===== config.mk =====
export PLATFORM = ihp-sg13g2
export DESIGN_NAME = snake_block_painter_flat
export DESIGN_NICKNAME = d
export VERILOG_FILES = /design/src/rtl/snake_block_painter_pkg.sv /design/src/rtl/snake_block_painter_if.sv /design/src/rtl/snake_block_painter_xy_sweep_counter.sv /design/src/rtl/snake_block_painter.sv /design/src/flat_wrapper.sv
export SDC_FILE = /design/constraint.sdc
export NUM_CORES = 1
export LEC_CHECK = 0
export ABC_AREA = 1
export BUFFER_PORTS_ARGS = -buffer_cell sg13g2_buf_2
export CAP_MARGIN = 5
export CORE_MARGIN = 20
export CORE_UTILIZATION = 58
export DETAILED_ROUTE_END_ITERATION = 7
export HOLD_SLACK_MARGIN = 0.03
export PLACE_DENSITY = 0.82
export SETUP_SLACK_MARGIN = 0.15
export SLEW_MARGIN = 20
export SYNTH_ARGS = -nofsm -noshare
export SYNTH_HDL_FRONTEND = slang
export SYNTH_SLANG_ARGS = --single-unit
export TNS_END_PERCENT = 20

===== constraint.sdc =====
create_clock -name CLOCK_50 -period 2.14 [get_ports CLOCK_50]
set_clock_uncertainty 0.15 [all_clocks]
set_input_delay 0.428 -clock CLOCK_50 [delete_from_list [all_inputs] [get_ports CLOCK_50]]
set_output_delay 0.428 -clock CLOCK_50 [all_outputs]
set_load 0.02 [all_outputs]

===== src/rtl/snake_block_painter_pkg.sv =====
// -----------------------------------------------------------------------------
// snake_gfx_pkg
// Shared types and constants for the snake game block painter.
//   state_t     : painter FSM states
//   key_t       : latched block request {base x, base y, effective colour}
//   SCREEN_W/H  : visible screen size in pixels
//   BLOCK_LOG2  : log2 of the block edge (4x4 blocks)
// -----------------------------------------------------------------------------
package snake_gfx_pkg;

    localparam int SCREEN_W   = 160;
    localparam int SCREEN_H   = 120;
    localparam int BLOCK_LOG2 = 2;
    localparam int BLOCK_EDGE = 1 << BLOCK_LOG2;

    localparam logic [2:0] COLOUR_BLACK = 3'b000;

    typedef enum logic [2:0] {
        IDLE       = 3'd0,
        PAINT      = 3'd1,
        HOLD       = 3'd2,
        CLEAR      = 3'd3,
        CLEAR_HOLD = 3'd4
    } state_t;

    typedef struct packed {
        logic [7:0] x;
        logic [6:0] y;
        logic [2:0] colour;
    } key_t;

endpackage


===== src/rtl/snake_block_painter_if.sv =====
// -----------------------------------------------------------------------------
// snake_block_painter_if
// Bundle between the game controller (master) and the block painter (slave).
//   Command side : x_count, y_count, colour, load_x, load_y, draw, erase,
//                  plot, restart_game (driven by the controller)
//   Pixel side   : vga_x, vga_y, vga_colour, vga_writeEn (to the VGA adapter)
//   Status       : busy, done, dbg_state (FSM state for observation)
//
// Handshake: the controller holds a request level-sensitive; the painter acts
// while the request stays asserted and unchanged, and pulses done for one
// cycle when a block or full clear completes. There is no per-pixel
// backpressure: vga_writeEn is a plain one-cycle write strobe.
// -----------------------------------------------------------------------------
interface snake_block_painter_if;
    import snake_gfx_pkg::*;

    logic [7:0] x_count;
    logic [6:0] y_count;
    logic [2:0] colour;
    logic       load_x;
    logic       load_y;
    logic       draw;
    logic       erase;
    logic       plot;
    logic       restart_game;

    logic [7:0] vga_x;
    logic [6:0] vga_y;
    logic [2:0] vga_colour;
    logic       vga_writeEn;
    logic       busy;
    logic       done;
    state_t     dbg_state;

    modport master (
        output x_count, y_count, colour, load_x, load_y, draw, erase, plot,
               restart_game,
        input  vga_x, vga_y, vga_colour, vga_writeEn, busy, done, dbg_state
    );

    modport slave (
        input  x_count, y_count, colour, load_x, load_y, draw, erase, plot,
               restart_game,
        output vga_x, vga_y, vga_colour, vga_writeEn, busy, done, dbg_state
    );

endinterface


===== src/rtl/snake_block_painter_xy_sweep_counter.sv =====
// -----------------------------------------------------------------------------
// xy_sweep_counter
// Row-major x/y counter with runtime limits. x is the inner count.
//   clk, rst_n    : clock, async active-low reset
//   clear         : synchronous return to (0,0), wins over step
//   step          : advance one position (wraps to (0,0) after (x_max,y_max))
//   x_max, y_max  : inclusive limits, may change between sweeps
//   x, y          : current position
//   last          : current position is (x_max, y_max)
// -----------------------------------------------------------------------------
module xy_sweep_counter (
    input  logic       clk,
    input  logic       rst_n,
    input  logic       clear,
    input  logic       step,
    input  logic [7:0] x_max,
    input  logic [6:0] y_max,
    output logic [7:0] x,
    output logic [6:0] y,
    output logic       last
);

    logic [7:0] x_q, x_d;
    logic [6:0] y_q, y_d;

    always_comb begin
        x_d = x_q;
        y_d = y_q;
        if (clear) begin
            x_d = '0;
            y_d = '0;
        end else if (step) begin
            if (x_q == x_max) begin
                x_d = '0;
                y_d = (y_q == y_max) ? '0 : y_q + 7'd1;
            end else begin
                x_d = x_q + 8'd1;
            end
        end
    end

    always_ff @(posedge clk or negedge rst_n) begin
        if (!rst_n) begin
            x_q <= '0;
            y_q <= '0;
        end else begin
            x_q <= x_d;
            y_q <= y_d;
        end
    end

    assign x    = x_q;
    assign y    = y_q;
    assign last = (x_q == x_max) && (y_q == y_max);

endmodule


===== src/rtl/snake_block_painter.sv =====
// -----------------------------------------------------------------------------
// snake_block_painter
// Turns held 4x4 block draw/erase requests into pixel writes for the VGA
// adapter, and clears the full 160x120 screen to black on restart_game.
//   CLOCK_50 : system clock
//   reset_n  : async active-low reset (all outputs and state to 0 / IDLE)
//   bus      : snake_block_painter_if.slave (command in, pixel writes out)
// All pixel outputs are registered: the pixel for counter position n is
// presented one cycle after the counter holds n.
// -----------------------------------------------------------------------------
module snake_block_painter
    import snake_gfx_pkg::*;
(
    input  logic                  CLOCK_50,
    input  logic                  reset_n,
    snake_block_painter_if.slave  bus
);

    state_t     state_q, state_d;
    key_t       key_q, key_d;
    logic [7:0] vga_x_q, vga_x_d;
    logic [6:0] vga_y_q, vga_y_d;
    logic [2:0] vga_colour_q, vga_colour_d;
    logic       vga_we_q, vga_we_d;
    logic       done_q, done_d;

    logic       req_blk, req_clr;
    logic [2:0] eff_colour;
    key_t       key_in;
    logic       key_changed;

    logic       cnt_clear, cnt_step, cnt_last;
    logic [7:0] cnt_x, cnt_x_max;
    logic [6:0] cnt_y, cnt_y_max;
    logic [8:0] blk_x;
    logic [7:0] blk_y;
    logic       blk_on_screen;

    // Erase wins over draw when both are raised.
    assign eff_colour  = bus.erase ? COLOUR_BLACK : bus.colour;
    assign key_in      = {bus.x_count, bus.y_count, eff_colour};
    assign key_changed = (key_in != key_q);

    assign req_clr = bus.plot & bus.restart_game;
    assign req_blk = bus.plot & bus.load_x & bus.load_y
                   & (bus.draw | bus.erase) & ~bus.restart_game;

    // The counter is always cleared on entry to PAINT/CLEAR, so selecting
    // the limits from the current state is enough.
    assign cnt_x_max = (state_q == CLEAR) ? 8'(SCREEN_W - 1) : 8'(BLOCK_EDGE - 1);
    assign cnt_y_max = (state_q == CLEAR) ? 7'(SCREEN_H - 1) : 7'(BLOCK_EDGE - 1);

    xy_sweep_counter u_sweep (
        .clk   (CLOCK_50),
        .rst_n (reset_n),
        .clear (cnt_clear),
        .step  (cnt_step),
        .x_max (cnt_x_max),
        .y_max (cnt_y_max),
        .x     (cnt_x),
        .y     (cnt_y),
        .last  (cnt_last)
    );

    // Widened sums so blocks near the right/bottom edge clip instead of wrap.
    assign blk_x         = {1'b0, key_q.x} + {7'd0, cnt_x[1:0]};
    assign blk_y         = {1'b0, key_q.y} + {6'd0, cnt_y[1:0]};
    assign blk_on_screen = (blk_x < 9'(SCREEN_W)) && (blk_y < 8'(SCREEN_H));

    // State register and output registers
    always_ff @(posedge CLOCK_50 or negedge reset_n) begin
        if (!reset_n) begin
            state_q      <= IDLE;
            key_q        <= '0;
            vga_x_q      <= '0;
            vga_y_q      <= '0;
            vga_colour_q <= '0;
            vga_we_q     <= 1'b0;
            done_q       <= 1'b0;
        end else begin
            state_q      <= state_d;
            key_q        <= key_d;
            vga_x_q      <= vga_x_d;
            vga_y_q      <= vga_y_d;
            vga_colour_q <= vga_colour_d;
            vga_we_q     <= vga_we_d;
            done_q       <= done_d;
        end
    end

    // Next-state logic
    always_comb begin
        state_d = state_q;
        case (state_q)
            IDLE: begin
                if (req_clr)      state_d = CLEAR;
                else if (req_blk) state_d = PAINT;
            end
            PAINT: begin
                if (req_clr)           state_d = CLEAR;
                else if (!req_blk)     state_d = IDLE;
                else if (key_changed)  state_d = PAINT;
                else if (cnt_last)     state_d = HOLD;
            end
            HOLD: begin
                if (req_clr)                      state_d = CLEAR;
                else if (!req_blk || key_changed) state_d = IDLE;
            end
            CLEAR: begin
                if (!req_clr)      state_d = IDLE;
                else if (cnt_last) state_d = CLEAR_HOLD;
            end
            CLEAR_HOLD: begin
                if (!req_clr) state_d = IDLE;
            end
            default: state_d = IDLE;
        endcase
    end

    // Output / datapath control
    always_comb begin
        key_d        = key_q;
        cnt_clear    = 1'b0;
        cnt_step     = 1'b0;
        vga_x_d      = vga_x_q;
        vga_y_d      = vga_y_q;
        vga_colour_d = vga_colour_q;
        vga_we_d     = 1'b0;
        done_d       = 1'b0;
        case (state_q)
            IDLE: begin
                cnt_clear = 1'b1;
                if (req_blk) key_d = key_in;
            end
            PAINT: begin
                if (req_clr || !req_blk) begin
                    cnt_clear = 1'b1;
                end else if (key_changed) begin
                    // Restart on the new block; this slot writes nothing.
                    key_d     = key_in;
                    cnt_clear = 1'b1;
                end else begin
                    vga_x_d      = blk_x[7:0];
                    vga_y_d      = blk_y[6:0];
                    vga_colour_d = key_q.colour;
                    vga_we_d     = blk_on_screen;
                    done_d       = cnt_last;
                    cnt_step     = 1'b1;
                end
            end
            CLEAR: begin
                if (req_clr) begin
                    vga_x_d      = cnt_x;
                    vga_y_d      = cnt_y;
                    vga_colour_d = COLOUR_BLACK;
                    vga_we_d     = 1'b1;
                    done_d       = cnt_last;
                    cnt_step     = 1'b1;
                end else begin
                    cnt_clear = 1'b1;
                end
            end
            default: begin
                cnt_clear = 1'b1;
            end
        endcase
    end

    assign bus.vga_x       = vga_x_q;
    assign bus.vga_y       = vga_y_q;
    assign bus.vga_colour  = vga_colour_q;
    assign bus.vga_writeEn = vga_we_q;
    assign bus.done        = done_q;
    assign bus.busy        = (state_q == PAINT) || (state_q == CLEAR);
    assign bus.dbg_state   = state_q;

endmodule


===== src/flat_wrapper.sv =====
// flat-port wrapper written by rule: the top's interface ports become plain ports
module snake_block_painter_flat import snake_gfx_pkg::*;
  (CLOCK_50, reset_n, bus_x_count, bus_y_count, bus_colour, bus_load_x, bus_load_y, bus_draw, bus_erase, bus_plot, bus_restart_game, bus_vga_x, bus_vga_y, bus_vga_colour, bus_vga_writeEn, bus_busy, bus_done, bus_dbg_state);
  snake_block_painter_if bus_i ();
  input  logic CLOCK_50;
  input  logic reset_n;
  input wire logic [$bits(bus_i.x_count)-1:0] bus_x_count;
  input wire logic [$bits(bus_i.y_count)-1:0] bus_y_count;
  input wire logic [$bits(bus_i.colour)-1:0] bus_colour;
  input wire logic [$bits(bus_i.load_x)-1:0] bus_load_x;
  input wire logic [$bits(bus_i.load_y)-1:0] bus_load_y;
  input wire logic [$bits(bus_i.draw)-1:0] bus_draw;
  input wire logic [$bits(bus_i.erase)-1:0] bus_erase;
  input wire logic [$bits(bus_i.plot)-1:0] bus_plot;
  input wire logic [$bits(bus_i.restart_game)-1:0] bus_restart_game;
  output wire logic [$bits(bus_i.vga_x)-1:0] bus_vga_x;
  output wire logic [$bits(bus_i.vga_y)-1:0] bus_vga_y;
  output wire logic [$bits(bus_i.vga_colour)-1:0] bus_vga_colour;
  output wire logic [$bits(bus_i.vga_writeEn)-1:0] bus_vga_writeEn;
  output wire logic [$bits(bus_i.busy)-1:0] bus_busy;
  output wire logic [$bits(bus_i.done)-1:0] bus_done;
  output wire logic [$bits(bus_i.dbg_state)-1:0] bus_dbg_state;
  assign bus_i.x_count = bus_x_count;
  assign bus_i.y_count = bus_y_count;
  assign bus_i.colour = bus_colour;
  assign bus_i.load_x = bus_load_x;
  assign bus_i.load_y = bus_load_y;
  assign bus_i.draw = bus_draw;
  assign bus_i.erase = bus_erase;
  assign bus_i.plot = bus_plot;
  assign bus_i.restart_game = bus_restart_game;
  assign bus_vga_x = bus_i.vga_x;
  assign bus_vga_y = bus_i.vga_y;
  assign bus_vga_colour = bus_i.vga_colour;
  assign bus_vga_writeEn = bus_i.vga_writeEn;
  assign bus_busy = bus_i.busy;
  assign bus_done = bus_i.done;
  assign bus_dbg_state = bus_i.dbg_state;
  snake_block_painter u_core (.CLOCK_50(CLOCK_50), .reset_n(reset_n), .bus(bus_i));
endmodule

Word-level counts from Yosys, hierarchy flattened

Index checks and enable logic that the tools add are counted.

$add $sub $neg: 4
Order comparisons: 2
Eq/ne operators: 17
Mux-type cells: 53
Bitwise gates (word level): 7
Reduce and logical (&&, ||, !) cells: 15

Operators with widths:

| cell                | number |
|---|---|
| $mux 7              | 8 |
| $mux 8              | 7 |
| $mux 18             | 3 |
| $mux 3              | 15 |
| $pmux 18 s2         | 1 |
| $ne 18x18->1        | 1 |
| $pmux 8 s2          | 1 |
| $pmux 3 s5          | 1 |
| $pmux 7 s2          | 1 |
| $mux 1              | 11 |
| $add 8x2->9         | 1 |
| $lt 9x8->1 const B  | 1 |
| $add 7x2->8         | 1 |
| $add 8x1->8 const B | 1 |
| $eq 8x8->1          | 1 |
| $lt 8x7->1 const B  | 1 |
| $pmux 1 s2          | 4 |
| $reduce_and 4->1    | 2 |
| $reduce_bool 2->1   | 4 |
| $add 7x1->7 const B | 1 |
| $eq 7x7->1          | 1 |
| $eq 3x2->1 const B  | 2 |
| $ne 2x1->1 const B  | 3 |
| $ne 2x2->1 const B  | 3 |
| 15 further kinds    | 23 |

Bits in registers: 56
Input port bits: 26

Logic depth before layout (Yosys ltp)

Gate-level depths: netlist (run 1).

Word-level depth: 10
Mapped depth: 16
Gate-level depth less buffers: 14

Modules after synthesis

A second synthesis (run 1) with hierarchy kept.

Cell total of the unflattened synthesis: 428
Area total of the unflattened synthesis: 6,230.6 µm²

By module, submodules not included:

| module              | times used | cells each | area an instance (µm²) |
|---|---|---|---|
| snake_block_painter | 1          | 303        | 4,436.2 |
| xy_sweep_counter    | 1          | 125        | 1,794.4 |

Worst setup path before layout (run 1)

Ideal clock, no wire load.

Path kind: input to register
Start: in bus_erase
End: reg u_core.vga_y_q[2] (netlist: u_core.bus.vga_y[2])
Library setup time: 0.122 ns
Data arrival time: 1.380 ns
Slack: 0.488 ns
Cell stages on the path: 12
Path buffers: 2
Cells stage by stage: inv_4 nand2_1 nand2_1 nand2_1 nor2_1 nand3_1 nor2_2 nand3_1 buf_4 nand2_2 buf_4 mux2_1

Cells in the longest elaborated chain, start to end: 7
Elaborated cells between the ends (all ways): 10
Classes of those cells: eq/ne: 3; mux: 1; bitwise: 3; reduce/logical: 3

Ends and longest elaborated chain:

| what                                | RTL line                   | RTL |
|---|---|---|
| start: declaration                  | flat_wrapper.sv:13         | `input wire logic [$bits(bus_i.erase)-1:0] bus_erase;` |
| $or 1x1->1                          | snake_block_painter.sv:46  | `& (bus.draw \| bus.erase) & ~bus.restart_game;` |
| $and 1x1->1 (2 in series)           | snake_block_painter.sv:46  |  |
| $logic_not 1->1                     | -                          |  |
| $logic_or 1x1->1                    | snake_block_painter.sv:136 | `if (req_clr \|\| !req_blk) begin` |
| $ne 2x2->1 (no source line)         | -                          |  |
| $reduce_and 4->1 (no source line) * | -                          |  |
| end signal: assignment              | snake_block_painter.sv:84  | `vga_y_q <= vga_y_d;` |
| end: declaration                    | snake_block_painter.sv:22  | `logic [6:0] vga_y_q, vga_y_d;` |

Every way passes the cells marked *; elsewhere a longest branch is shown, timed or not.
A chain may end at the register's enable or synchronous reset.

Worst setup path in the final report (run 1)

Start: reg u_core.state_q[1] (netlist: u_core.bus.dbg_state[1])
End: reg u_core.vga_x_q[6] (netlist: u_core.bus.vga_x[6])

Cells in the longest elaborated chain, start to end: 3
Elaborated cells between the ends (all ways): 8
Classes of those cells: eq/ne: 5; mux: 1; reduce/logical: 2

Ends and longest elaborated chain:

| what                                                      | RTL line                   | RTL |
|---|---|---|
| start: declaration                                        | snake_block_painter.sv:19  | `state_t state_q, state_d;` |
| start signal: assignment                                  | snake_block_painter.sv:81  | `state_q <= state_d;` |
| $eq 3x2->1 or $eq 3x1->1 (tied branches)                  | snake_block_painter.sv:130 | `case (state_q)` |
| $ne 2x1->1 (no source line), or another cell as far along | -                          |  |
| $reduce_and 4->1 (no source line)                         | -                          |  |
| end signal: assignment                                    | snake_block_painter.sv:83  | `vga_x_q <= vga_x_d;` |
| end: declaration                                          | snake_block_painter.sv:21  | `logic [7:0] vga_x_q, vga_x_d;` |

Parallel ways exist; a longest one is shown, timed or not.

==> metrics.md, run 1 <==
| Metric | Value |
|---|---|
| Outcome | `finished clean` |
| Die height | `141 um` |
| Share of synthesized cell area in and, or, nand and nor gates | `29.0%` |
| Cell Pwr Density | `486 mW/mm2` |
| Setup repair after global routing missed its margin | `false` |
| Total negative slack | `0 ns` |
| Synthesized instance count | `412` |
| Least setup slack across all paths after layout | `0.382 ns` |
| Most frequent cells after synthesis | `sg13g2_nand2_1, sg13g2_nor2_1, sg13g2_dfrbpq_1` |
| Hold_buf cts | `0` |
| GR Util All Layers | `7.81%` |
| Fraction of synthesized area in multiplexers | `2.73%` |
| Total gr overflow | `0` |
| Remaining number of nets flagged by the antenna check after routing | `0` |
| Required @ worst endpoint | `2.10 ns` |
| CTS HTree Levels | `3` |
| Register-to-Register Path Depth | `10` |
| Number of placed I/O pins | `50` |
| Number of vias per cell | `5.78` |
| Routed length per placed instance | `22.0 um` |
| Most frequently used cell type in the post-synthesis netlist | `sg13g2_nand2_1` |
| Total of endpoints with negative setup slack in the final report | `0` |
| Most used DFF post-synth | `sg13g2_dfrbpq_1` |
| Number of slew-limit violations in the final report | `0` |
| Max-Slew Margin vs Limit | `87.6%` |
| Post-CTS Resized | `0` |
| Largest net degree at the start of global routing | `9` |
| Fraction of the mapped netlist area in compound gates | `7.87%` |
| Net count, final | `516` |
| Root buffer cell | `sg13g2_buf_4` |
| Insertion delay of the later-clocked pin in the worst-skew pair | `0.24 ns` |
| Clock sinks | `56` |
| Clock transition at the register clock pins on the worst setup and hold paths after CTS | `0.06 ns` |
| Main combinational cell family by area after synthesis | `simple AND/OR/NAND/NOR gates` |
| Period minus WS final | `1.76 ns` |
| Flops & latches, synth | `56` |
| Number of design-rule violations left by the first detailed-router iteration | `193` |
| Post-synthesis cell type count | `30` |
| Max Clk Rate | `569 MHz` |
| Standard cell core area | `0.00995 mm2` |
| Fill cells | `527` |
| RD Place Congestion | `0.513` |
| Max capacitance violation total | `0` |
| Vias in the first global route | `2959` |
| Crit share post-route | `82.1%` |
| Routed via count | `2820` |
| Detailed-placement wirelength estimate | `8790 um` |
| IR Drop Worst-Case VDD | `6.39 mV` |
| Flop2flop setup slack | `0.38 ns` |
| Total power | `3.21 mW` |
| Dominant cell type by area after synthesis | `sg13g2_dfrbpq_1` |
| Inserted Clock Buffers | `9` |
| Flip-flop and latch area | `0.00274 mm2` |
| Critical path arrival | `1.72 ns` |
| Pin slew with the least headroom to its limit | `0.311 ns` |
| Share of layout cells above drive strength 1 | `17.0%` |
| Critical path peak fanout | `8` |
| Sequential element share of the synthesized area | `45.9%` |
| Die width | `141 um` |
| Area growth from synthesis to final layout | `10.5%` |
| Initial Util | `60.0%` |
| Global-route wire length before repair | `17600 um` |
| Bufs on Longest Clock Path | `2` |
| Worst slack at placement | `0.219 ns` |
| Port Buffer Count | `49` |
| Synth Area per Inst | `14.5 um2` |
| Area contributors post-synth | `sg13g2_dfrbpq_1, sg13g2_nand2_1, sg13g2_nor2_1` |
| Launching point of the worst reg2reg path | `u_core.bus.dbg_state[1]$_DFFE_PN0P_` |
| Post-detailed-route DRC marker count | `0` |
| Number of tap instances | `0` |
| Area of the mapped netlist | `0.00597 mm2` |
| Total Wirelength | `10700 um` |
| R2r endpoint | `u_core.bus.vga_x[6]$_DFFE_PN0P_` |
| Area taken by multi-input logic gates | `0.00279 mm2` |
| Worst hold path endpoint | `u_core.bus.vga_x[3]$_DFFE_PN0P_` |
| Share of Yosys cell area claimed by the top area cell type | `45.9%` |
| Antenna cell count | `0` |
| CTS tree | `built` |
| Worst hold path depth | `2` |
| Syn nets | `438` |
| Min-Delay Startpoint | `u_core.bus.vga_x[3]$_DFFE_PN0P_` |
| Xor and xnor fraction of the mapped netlist area | `7.05%` |
| Worst min-delay path category | `reg2reg` |
| Initial antenna violation count | `0` |
| Number of failing hold endpoints at the final stage | `0` |
| P_leak | `236 nW` |
| Drt first pass iters | `4` |
| Setup repair bufs after CTS | `0` |
| Yosys warnings | `1` |
| Start-to-end type of the worst setup path | `reg2reg` |
| Kind of end point of the critical path | `flip-flop` |
| Die ar. | `0.0200 mm2` |
| Number of placement rows | `26` |
| Max-fanout violation count | `0` |
| CP Launch Type | `flip-flop` |
registers in the layout (all words and copies together) (netlist names):
name	cells
u_core.bus.vga_y	7
u_core.bus.vga_colour	3
u_core.bus.done	1
u_core.bus.dbg_state	3
u_core.u_sweep.x	8
u_core.u_sweep.y	7
u_core.bus.vga_x	8
u_core.bus.vga_writeEn	1
u_core.key_q	18
report_power, final:
part / total, mW / switching (mW) / internal (mW)
clock: 0.372 / 0.217 / 0.155
combinational: 0.876 / 0.498 / 0.378
sequential: 1.96 / 0.163 / 1.80
worst max path at each step:
stage | start | to | slack, ns | cells after the start
6_report | u_core.bus.dbg_state[1]$_DFFE_PN0P_ | u_core.bus.vga_x[6]$_DFFE_PN0P_ | 0.38 | 10
5_1_grt | u_core.bus.dbg_state[1]$_DFFE_PN0P_ | u_core.bus.vga_x[6]$_DFFE_PN0P_ | 0.17 | 10
4_1_cts | u_core.bus.dbg_state[1]$_DFFE_PN0P_ | u_core.bus.vga_x[6]$_DFFE_PN0P_ | 0.37 | 10
3_5_place_dp | bus_erase | u_core.bus.vga_x[6]$_DFFE_PN0P_ | 0.22 | 14
3_3_place_gp | bus_erase | u_core.bus.vga_y[2]$_DFFE_PN0P_ | 0.27 | 12
2_1_floorplan | bus_erase | u_core.bus.vga_y[2]$_DFFE_PN0P_ | 0.49 | 12
logic make-up after synthesis:
logic type	after synthesis
xor+xnor	29
simple gates	209
compound gates	51
flops	56
mux	9
buf+inv	58
area by class of cell:
cell class                      count  area share [%]
Clock buffer                        9            1.98
Inverter                           46            4.15
Multi-Input combinational cell    298            42.2
Sequential cell                    56            41.5
Timing Repair Buffer               79            10.1
layout by cell type, fill, tap and decap left out, types with 10 or more instances in the layout:
master	instances
sg13g2_nand2_1	84
sg13g2_dfrbpq_1	56
sg13g2_xor2_1	10
sg13g2_o21ai_1	23
sg13g2_buf_2	51
sg13g2_nand3_1	20
sg13g2_a21oi_1	25
sg13g2_inv_1	39
sg13g2_nor2_1	60
sg13g2_buf_1	28
sg13g2_xnor2_1	19
through the flow:
stage	cell area (um2)	hold WS [ns]	instances	util (%)
2_1_floorplan	5970	0.128	412	-
3_3_place_gp	6470	0.131	479	65.0
3_5_place_dp	6470	0.134	479	65.0
4_1_cts	6600	0.154	488	66.3
5_1_grt	6600	0.168	488	66.3
6_report	6600	0.151	488	66.3
layer usage:
layer   GRT usage (%)  up-vias  routed length, um
Metal1              -     1522                  -
Metal2           20.0     1226               5650
Metal3           12.2       72               4650
Metal4         0.0710        0                435
Metal5              0        -                  0
worst max-delay path: stages (launching register included):
cell and delay [ns]:
sg13g2_dfrbpq_1 0.28, sg13g2_inv_2 0.06, sg13g2_nor3_2 0.24, sg13g2_inv_1 0.14, sg13g2_nor2_1 0.11, sg13g2_inv_1 0.13, sg13g2_nand2_2 0.13, sg13g2_buf_1 0.12
sg13g2_buf_1 0.15, sg13g2_nor2_1 0.06, sg13g2_a21oi_1 0.07
No activity file was read; power rests on OpenSTA's default activity.
==> run 2: changes to the inputs <==
--- a/config.mk
+++ b/config.mk
@@ -5,14 +5,14 @@
 export SDC_FILE = /design/constraint.sdc
 export NUM_CORES = 1
 export LEC_CHECK = 0
-export ABC_AREA = 1
+export ABC_AREA = 0
 export BUFFER_PORTS_ARGS = -buffer_cell sg13g2_buf_2
 export CAP_MARGIN = 5
 export CORE_MARGIN = 20
-export CORE_UTILIZATION = 58
+export CORE_UTILIZATION = 52
 export DETAILED_ROUTE_END_ITERATION = 7
 export HOLD_SLACK_MARGIN = 0.03
-export PLACE_DENSITY = 0.82
+export PLACE_DENSITY = 0.78
 export SETUP_SLACK_MARGIN = 0.15
 export SLEW_MARGIN = 20
 export SYNTH_ARGS = -nofsm -noshare
==> constraint.sdc (replaced) <==
create_clock -name CLOCK_50 -period 1.43 [get_ports CLOCK_50]
set_clock_uncertainty 0.15 [all_clocks]
set_input_delay 0.286 -clock CLOCK_50 [delete_from_list [all_inputs] [get_ports CLOCK_50]]
set_output_delay 0.286 -clock CLOCK_50 [all_outputs]
set_load 0.02 [all_outputs]
==> run 2 against run 1 <==
Compared with the run above:
- the run now ends with setup timing unresolved
- hold slack lost 0.051 ns
- synthesized cell count shrank 22%
- register-to-register slack lost 0.49 ns
- setup slack lost 0.49 ns
- sequential share of layout area shrank 2.4 points
- cell count shrank 6.8%
- count of clock-buffer cells in the layout is the same
- largest cell class unchanged
- highest routed layer is now Metal5
==> metrics.md, run 2 <==
| Metric | Value |
|---|---|
| R2r endpoint | `u_core.key_q[1]$_DFFE_PN0P_` |
| Clock transition at the register clock pins on the worst setup and hold paths after CTS | `0.05 ns (about the same)` |
| Highest-count cells in the layout ignoring fill and taps | `sg13g2_buf_1, sg13g2_buf_2, sg13g2_dfrbpq_1` |
| Post-detailed-route DRC marker count | `0 (unchanged)` |
| Area after DPL | `0.00678 mm2 (+4.7%)` |
| CTS HTree Levels | `3 (unchanged)` |
| Share of layout cells above drive strength 1 | `21.8% (+4.8 points)` |
| IR Drop Worst-Case VDD | `6.77 mV (+6.1%)` |
| Max Clk Rate | `650 MHz (+14%)` |
| Share of Yosys cell area claimed by the top area cell type | `47.5% (+1.6 points)` |
| Hold_buf cts | `0 (unchanged)` |
| Max capacitance violation total | `0 (unchanged)` |
| Dominant cell type by area after synthesis | `sg13g2_dfrbpq_1` |
| Drt first pass iters | `4 (unchanged)` |
| Insertion delay of the later-clocked pin in the worst-skew pair | `0.24 ns (about the same)` |
| Max-Slew Margin vs Limit | `89.1% (+1.5 points)` |
| Final non-filler cell total | `455 (-6.8%)` |
| Most used DFF post-synth | `sg13g2_dfrbpq_1` |
| Least setup slack across all paths after layout | `-0.107 ns (-0.490 ns)` |
| RD Place Congestion | `0.500 (-2.6%)` |
| Required @ worst endpoint | `1.41 ns (-0.69 ns)` |
| Register-to-Register Path Depth | `7 (-3)` |
| Area growth from synthesis to final layout | `21.8%` |
| Largest net degree at the start of global routing | `9 (unchanged)` |
| Number of vias per cell | `5.75 (-0.51%)` |
| Summed area of non-filler cells in the final layout | `0.00703 mm2 (+6.5%)` |
| Max-fanout violation count | `0 (unchanged)` |
| Critical path peak fanout | `3 (-5)` |
| Net count, final | `483 (-6.4%)` |
| Endpoint of the most critical setup path | `u_core.key_q[1]$_DFFE_PN0P_` |
| Synthesized instance count | `320 (-22%)` |
| Die width | `145 um (+2.7%)` |
| Worst min-delay path category | `in2reg` |
| Crit share post-route | `108% (+25 points)` |
| Number of design-rule violations left by the first detailed-router iteration | `107 (-45%)` |
| Routed via count | `2616 (-7.2%)` |
| Synth Area per Inst | `18.0 um2 (+24%)` |
| Die height | `145 um (+2.7%)` |
| Area taken by multi-input logic gates | `0.00286 mm2 (+2.6%)` |
| Outcome | `finished with violations` |
| Launching point of the worst reg2reg path | `u_core.key_q[13]$_DFFE_PN0P_` |
| Period minus WS final | `1.54 ns (-0.220 ns)` |
| Antenna cell count | `0 (unchanged)` |
| Flop2flop setup slack | `-0.11 ns (-0.49 ns)` |
| Kind of end point of the critical path | `flip-flop` |
| Cell Pwr Density | `709 mW/mm2 (+46%)` |
| Detailed-placement wirelength estimate | `9040 um (+2.8%)` |
| Most common cell after layout, fill and taps aside | `sg13g2_buf_1` |
| Most frequently used cell type in the post-synthesis netlist | `sg13g2_dfrbpq_1` |
| Inserted Clock Buffers | `9 (unchanged)` |
| Yosys warnings | `1 (unchanged)` |
| Final core utilization | `65.5% (-0.82 points)` |
| GR Util All Layers | `7.32% (-0.49 points)` |
| Port Buffer Count | `49 (unchanged)` |
| Failing checks | `setup timing` |
| Initial antenna violation count | `0 (unchanged)` |
| Syn nets | `346 (-21%)` |
| Flip-flop and latch area | `0.00275 mm2 (+0.20%)` |
| Post-synthesis cell type count | `33 (+10%)` |
| CP Launch Type | `flip-flop` |
| Start-to-end type of the worst setup path | `reg2reg` |
| Setup repair after global routing missed its margin | `true` |
| Vias in the first global route | `2722 (-8.0%)` |
| Beginning of the critical path | `u_core.key_q[13]$_DFFE_PN0P_` |
| Sequential element share of the synthesized area | `47.5% (+1.6 points)` |
| Remaining number of nets flagged by the antenna check after routing | `0 (unchanged)` |
| Total gr overflow | `0 (unchanged)` |
| Pin slew with the least headroom to its limit | `0.274 ns (-0.0368 ns)` |
| Area contributors post-synth | `sg13g2_dfrbpq_1, sg13g2_mux2_1, sg13g2_xnor2_1` |
| Most frequent cells after synthesis | `sg13g2_dfrbpq_1, sg13g2_mux2_1, sg13g2_xnor2_1` |
| Fill cells | `536 (+1.7%)` |
| Clock sinks | `56 (unchanged)` |
| Standard cell core area | `0.0107 mm2 (+7.8%)` |
| Number of placed I/O pins | `50 (unchanged)` |
| Max FFs per register | `18 (unchanged)` |
| Cells after DPL | `446 (-6.9%)` |
| Critical path arrival | `1.51 ns (-0.21 ns)` |
| Number of tap instances | `0 (unchanged)` |
| Number of failing hold endpoints at the final stage | `0 (unchanged)` |
| Flops & latches, synth | `56 (unchanged)` |
| Initial Util | `53.8% (-6.2 points)` |
| CTS tree | `built` |
| Routed length per placed instance | `24.4 um (+11%)` |
| P_leak | `270 nW (+14%)` |
| Number of placement rows | `27 (+3.8%)` |
| Die ar. | `0.0211 mm2 (+5.5%)` |
| Bufs on Longest Clock Path | `2 (unchanged)` |
| Top register by number of flip-flops | `u_core.key_q` |
| Number of slew-limit violations in the final report | `0 (unchanged)` |
| Total of endpoints with negative setup slack in the final report | `45 (+45)` |
| Global-route wire length before repair | `17500 um (-1.1%)` |
| Total Wirelength | `11100 um (+3.3%)` |
| Root buffer cell | `sg13g2_buf_4` |
| Area of the mapped netlist | `0.00577 mm2 (-3.4%)` |
[run 2: changes by cell type after synthesis, sizes merged, moves of 8 or more]
cell,delta
nor3,-9
nor2,-31
xnor2,+14
nand2,-61
inv,-37
o21ai,-8
mux2,+27
nand3,-14
[run 2: how the worst min path moves through the flow]
stage / from / to / slack (ns) / depth (start not counted)
6_report: bus_y_count[3] / u_core.key_q[6]$_DFFE_PN0P_ / 0.10 / 2
5_1_grt: bus_y_count[3] / u_core.key_q[6]$_DFFE_PN0P_ / 0.07 / 2
4_1_cts: bus_y_count[3] / u_core.key_q[6]$_DFFE_PN0P_ / 0.09 / 2
3_5_place_dp: u_core.key_q[2]$_DFFE_PN0P_ / u_core.bus.vga_colour[2]$_DFFE_PN0P_ / 0.16 / 2
3_3_place_gp: u_core.key_q[2]$_DFFE_PN0P_ / u_core.bus.vga_colour[2]$_DFFE_PN0P_ / 0.14 / 2
2_1_floorplan: u_core.key_q[2]$_DFFE_PN0P_ / u_core.bus.vga_colour[2]$_DFFE_PN0P_ / 0.13 / 2
[run 2: repair_timing]
action | in CTS | in global routing
setup buffers | 0 | 0
resized for setup | 10 | 17
gates cloned | 0 | 0
pin swaps | 9 | 12
endpoints found under the setup margin | 58 | 58
[run 2: critical path, stage by stage (launching register included)]
cell and delay, ns:
sg13g2_dfrbpq_1 0.20, sg13g2_xnor2_1 0.13, sg13g2_nand4_1 0.13, sg13g2_nor4_2 0.18
sg13g2_nand4_1 0.15, sg13g2_nand3b_1 0.17, sg13g2_buf_2 0.14, sg13g2_mux2_1 0.16
[run 2: through the flow]
step	setup TNS (ns)	power (mW)	hold slack (ns)	worst slack, ns
after floorplan	-3.24	3.83	0.130	-0.113
after global placement	-8.98	4.36	0.141	-0.206
after detailed placement	-14.39	4.43	0.155	-0.335
after CTS	-2.40	5.00	0.0856	-0.0934
after global routing	-5.98	5.23	0.0722	-0.170
final	-3.01	4.98	0.100	-0.107
[run 2: logic make-up (layout without fill, tap and decap cells)]
kind of cell	Yosys count	after routing	share of synthesized area [%]
AND/OR/NAND/NOR	117	117	18.8
flip-flops	56	56	47.5
AO/OA/AOI/OAI	44	44	7.32
XOR/XNOR	44	44	11.1
multiplexers	36	36	11.3
buffers and inverters	23	158	3.99
[run 2: routing by layer]
metal / up-vias / track usage (%) / routed length [um] / part of all wire (%)
Metal3: 66 / 11.0 / 4510 / 41
Metal4: 2 / 0.478 / 436 / 3.9
Metal2: 1126 / 18.9 / 6150 / 55
Metal5: - / 0 / 4 / 0.036
Metal1: 1422 / - / - / -
[run 2: layout make-up]
cell class | instances | share of cell area [%]
repair buffers | 140 | 17.6
clock buffers | 9 | 1.86
flip-flops and latches | 56 | 39.1
multi-input cells | 241 | 40.7
inverters | 9 | 0.697
[run 2: power breakdown]
part | internal (mW) | switching, mW
clock | 0.232 | 0.320
sequential | 2.71 | 0.167
combinational | 0.743 | 0.805
==> run 3: changes to the inputs <==
==> constraint.sdc (replaced) <==
create_clock -name CLOCK_50 -period 1.43 [get_ports CLOCK_50]
set_clock_uncertainty 0.15 [all_clocks]
set_input_delay 0.0715 -clock CLOCK_50 [delete_from_list [all_inputs] [get_ports CLOCK_50]]
set_output_delay 0.0715 -clock CLOCK_50 [all_outputs]
set_load 0.02 [all_outputs]
==> run 3 against run 2 <==
Compared with the run above:
- the flow still finishes with violations (setup timing)
- register-to-register slack hardly changed
- flip-flop and latch count stayed put
- maximum frequency shrank 0.58%
- critical endpoint is now u_core.key_q[17]$_DFFE_PN0P_
- wire length about the same
- critical path depth unchanged
- clock power rose by 14%
- global-route usage increased by 0.066 points
- first-iteration DRC count is 36% higher
- sequential share of layout area is 0.74 points lower
- cell count rose by 1.3%
- via count rose by 4.3%
==> metrics.md, run 3 (synthesis results as in run 2) <==
| Metric | Value |
|---|---|
| Initial antenna violation count | `0 (unchanged)` |
| Number of slew-limit violations in the final report | `0 (unchanged)` |
| Number of tap instances | `0 (unchanged)` |
| Crit path max-delay family | `simple AND/OR/NAND/NOR gates` |
| CTS HTree Levels | `3 (unchanged)` |
| Port Buffer Count | `49 (unchanged)` |
| Die ar. | `0.0211 mm2 (unchanged)` |
| Top register by number of flip-flops | `u_core.key_q` |
| Total of endpoints with negative setup slack in the final report | `41 (-8.9%)` |
| Clock sinks | `56 (unchanged)` |
| CP Launch Type | `flip-flop` |
| Global routing Metal3 resource utilization | `10.8% (-0.15 points)` |
| Share of layout cells above drive strength 1 | `20.2% (-1.6 points)` |
| Critical path buffers and inverters | `1 (unchanged)` |
| Global-route wire length before repair | `17800 um (+1.9%)` |
| P_leak | `272 nW (+0.63%)` |
| Worst slack at placement | `-0.0881 ns (+0.247 ns)` |
| Standard cell core area | `0.0107 mm2 (unchanged)` |
| Required @ worst endpoint | `1.41 ns (about the same)` |
| IR Drop Worst-Case VDD | `10.7 mV (+58%)` |
| Failing checks | `setup timing` |
| Crit share post-route | `108% (+0.63 points)` |
| Number of vias per cell | `5.92 (+2.9%)` |
| Initial Util | `53.8% (unchanged)` |
| Delay of the slowest cell on the worst path | `0.24 ns (+0.04 ns)` |
| Number of placed I/O pins | `50 (unchanged)` |
| Inserted Clock Buffers | `9 (unchanged)` |
| Highest-count cells in the layout ignoring fill and taps | `sg13g2_buf_1, sg13g2_buf_2, sg13g2_dfrbpq_1` |
| Start-to-end type of the worst setup path | `reg2reg` |
| Metal2 layer usage reported by global route | `19.9% (+0.98 points)` |
| Critical path peak fanout | `6 (+3)` |
| Die height | `145 um (unchanged)` |
| Period minus WS final | `1.55 ns (+0.00896 ns)` |
| Drt first pass iters | `4 (unchanged)` |
| Worst min-delay path category | `reg2reg` |
| Max FFs per register | `18 (unchanged)` |
| Max-fanout violation count | `0 (unchanged)` |
| Max-Slew Margin vs Limit | `90.1% (+1.1 points)` |
| Pin slew with the least headroom to its limit | `0.248 ns (-0.0266 ns)` |
| GR Util All Layers | `7.39% (+0.066 points)` |
| Cells after DPL | `418 (-6.3%)` |
| Routed via count | `2728 (+4.3%)` |
| Max capacitance violation total | `0 (unchanged)` |
| Max Clk Rate | `647 MHz (-0.58%)` |
| Outcome | `finished with violations` |
| Metal4 capacity usage during global routing | `0% (-0.48 points)` |
| Setup repair after global routing missed its margin | `true` |
| Worst hold path depth | `1 (-1)` |
| Area growth from synthesis to final layout | `25.0%` |
| Antenna cell count | `0 (unchanged)` |
| Clock transition at the register clock pins on the worst setup and hold paths after CTS | `0.05 ns (about the same)` |
| Detailed-placement wirelength estimate | `8260 um (-8.6%)` |
| Most common cell after layout, fill and taps aside | `sg13g2_buf_1` |
| Remaining number of nets flagged by the antenna check after routing | `0 (unchanged)` |
| Total Wirelength | `11100 um (about the same)` |
| Final non-filler cell total | `461 (+1.3%)` |
| Insertion delay of the later-clocked pin in the worst-skew pair | `0.24 ns (about the same)` |
| Chain of cells forming the critical path | `and2_1, a22oi_1, o21ai_1, nand4_1, nand3b_1, buf_4, mux2_1` |
| Critical path arrival | `1.52 ns (about the same)` |
| Least setup slack across all paths after layout | `-0.116 ns (-0.00896 ns)` |
| Largest net degree at the start of global routing | `9 (unchanged)` |
| Total gr overflow | `0 (unchanged)` |
| Number of failing hold endpoints at the final stage | `0 (unchanged)` |
| Routed length per placed instance | `24.1 um (-1.3%)` |
| Post-detailed-route DRC marker count | `0 (unchanged)` |
| Number of design-rule violations left by the first detailed-router iteration | `145 (+36%)` |
| Die width | `145 um (unchanged)` |
| Number of placement rows | `27 (unchanged)` |
| Register-to-Register Path Depth | `7 (unchanged)` |
| RD Place Congestion | `0.512 (+2.4%)` |
| Standard cell with the maximum stage delay on the critical path | `sg13g2_dfrbpq_1` |
| Kind of end point of the critical path | `flip-flop` |
| Fill cells | `497 (-7.3%)` |
| Net count, final | `482 (-0.21%)` |
| Routing layer with the top usage in global route | `Metal2` |
| Root buffer cell | `sg13g2_buf_4` |
| Cell Pwr Density | `704 mW/mm2 (-0.65%)` |
| Bufs on Longest Clock Path | `2 (unchanged)` |
| Vias in the first global route | `2801 (+2.9%)` |
| Levels on crit path | `7 (unchanged)` |
| CTS tree | `built` |
run 3: cell types whose count changed in the layout (fill, tap and decap cells not counted), sizes merged:
cell,change
buf,-18
dlygate4sd3,+24
run 3: routing by layer:
| metal | vias to the layer above | wire length [um] |
|---|---|---|
| Metal1 | 1426 | - |
| Metal2 | 1221 | 6050 |
| Metal3 | 81 | 4650 |
| Metal4 | 0 | 400 |
| Metal5 | - | 0 |
run 3: final timing paths:
kind                                                  from                                    to  slack [ns]
max                            u_core.key_q[1]$_DFFE_PN0P_          u_core.key_q[17]$_DFFE_PN0P_       -0.12
min                        u_core.bus.vga_y[1]$_DFFE_PN0P_       u_core.bus.vga_y[1]$_DFFE_PN0P_        0.17
max reg2reg                    u_core.key_q[1]$_DFFE_PN0P_          u_core.key_q[17]$_DFFE_PN0P_       -0.12
min reg2reg                u_core.bus.vga_y[1]$_DFFE_PN0P_       u_core.bus.vga_y[1]$_DFFE_PN0P_        0.17
max in group asynchronous                          reset_n       u_core.bus.vga_x[7]$_DFFE_PN0P_        0.41
min in group asynchronous                          reset_n  u_core.bus.vga_colour[2]$_DFFE_PN0P_        0.28
run 3: area by class of cell:
type,count,area [um2],area share (%)
timing repair buffer,139,1400,19.4
clock buffer,16,181,2.52
multi-input combinational,241,2810,39.0
inverter,9,49.0,0.679
sequential,56,2770,38.4
run 3: through the flow:
stage               total power, mW  hold slack, ns  utilization, %  cell area (um2)  setup TNS (ns)
floorplan                      3.87          0.0185               -             5850         -0.0544
global placement               4.37           0.131            61.4             6590          -0.384
detailed placement             4.42           0.135            61.4             6590           -2.37
CTS                            5.08           0.140            66.9             7180           -2.49
global route                   5.33           0.166            67.2             7210           -7.65
finish                         5.08           0.170            67.2             7210           -3.02
run 3: where the power goes:
group / switching, mW / internal (mW) / total [mW]
combinational: 0.782 / 0.751 / 1.53
clock: 0.341 / 0.287 / 0.629
sequential: 0.179 / 2.74 / 2.92
run 3: repair_timing:
action                                 4_1_cts  5_1_grt
setup endpoints to repair                   56       56
resized for setup                            1        6
hold buffers                                24        0
pin swaps                                    6        6
endpoints found under the hold margin       24        0
setup buffers                                2        1
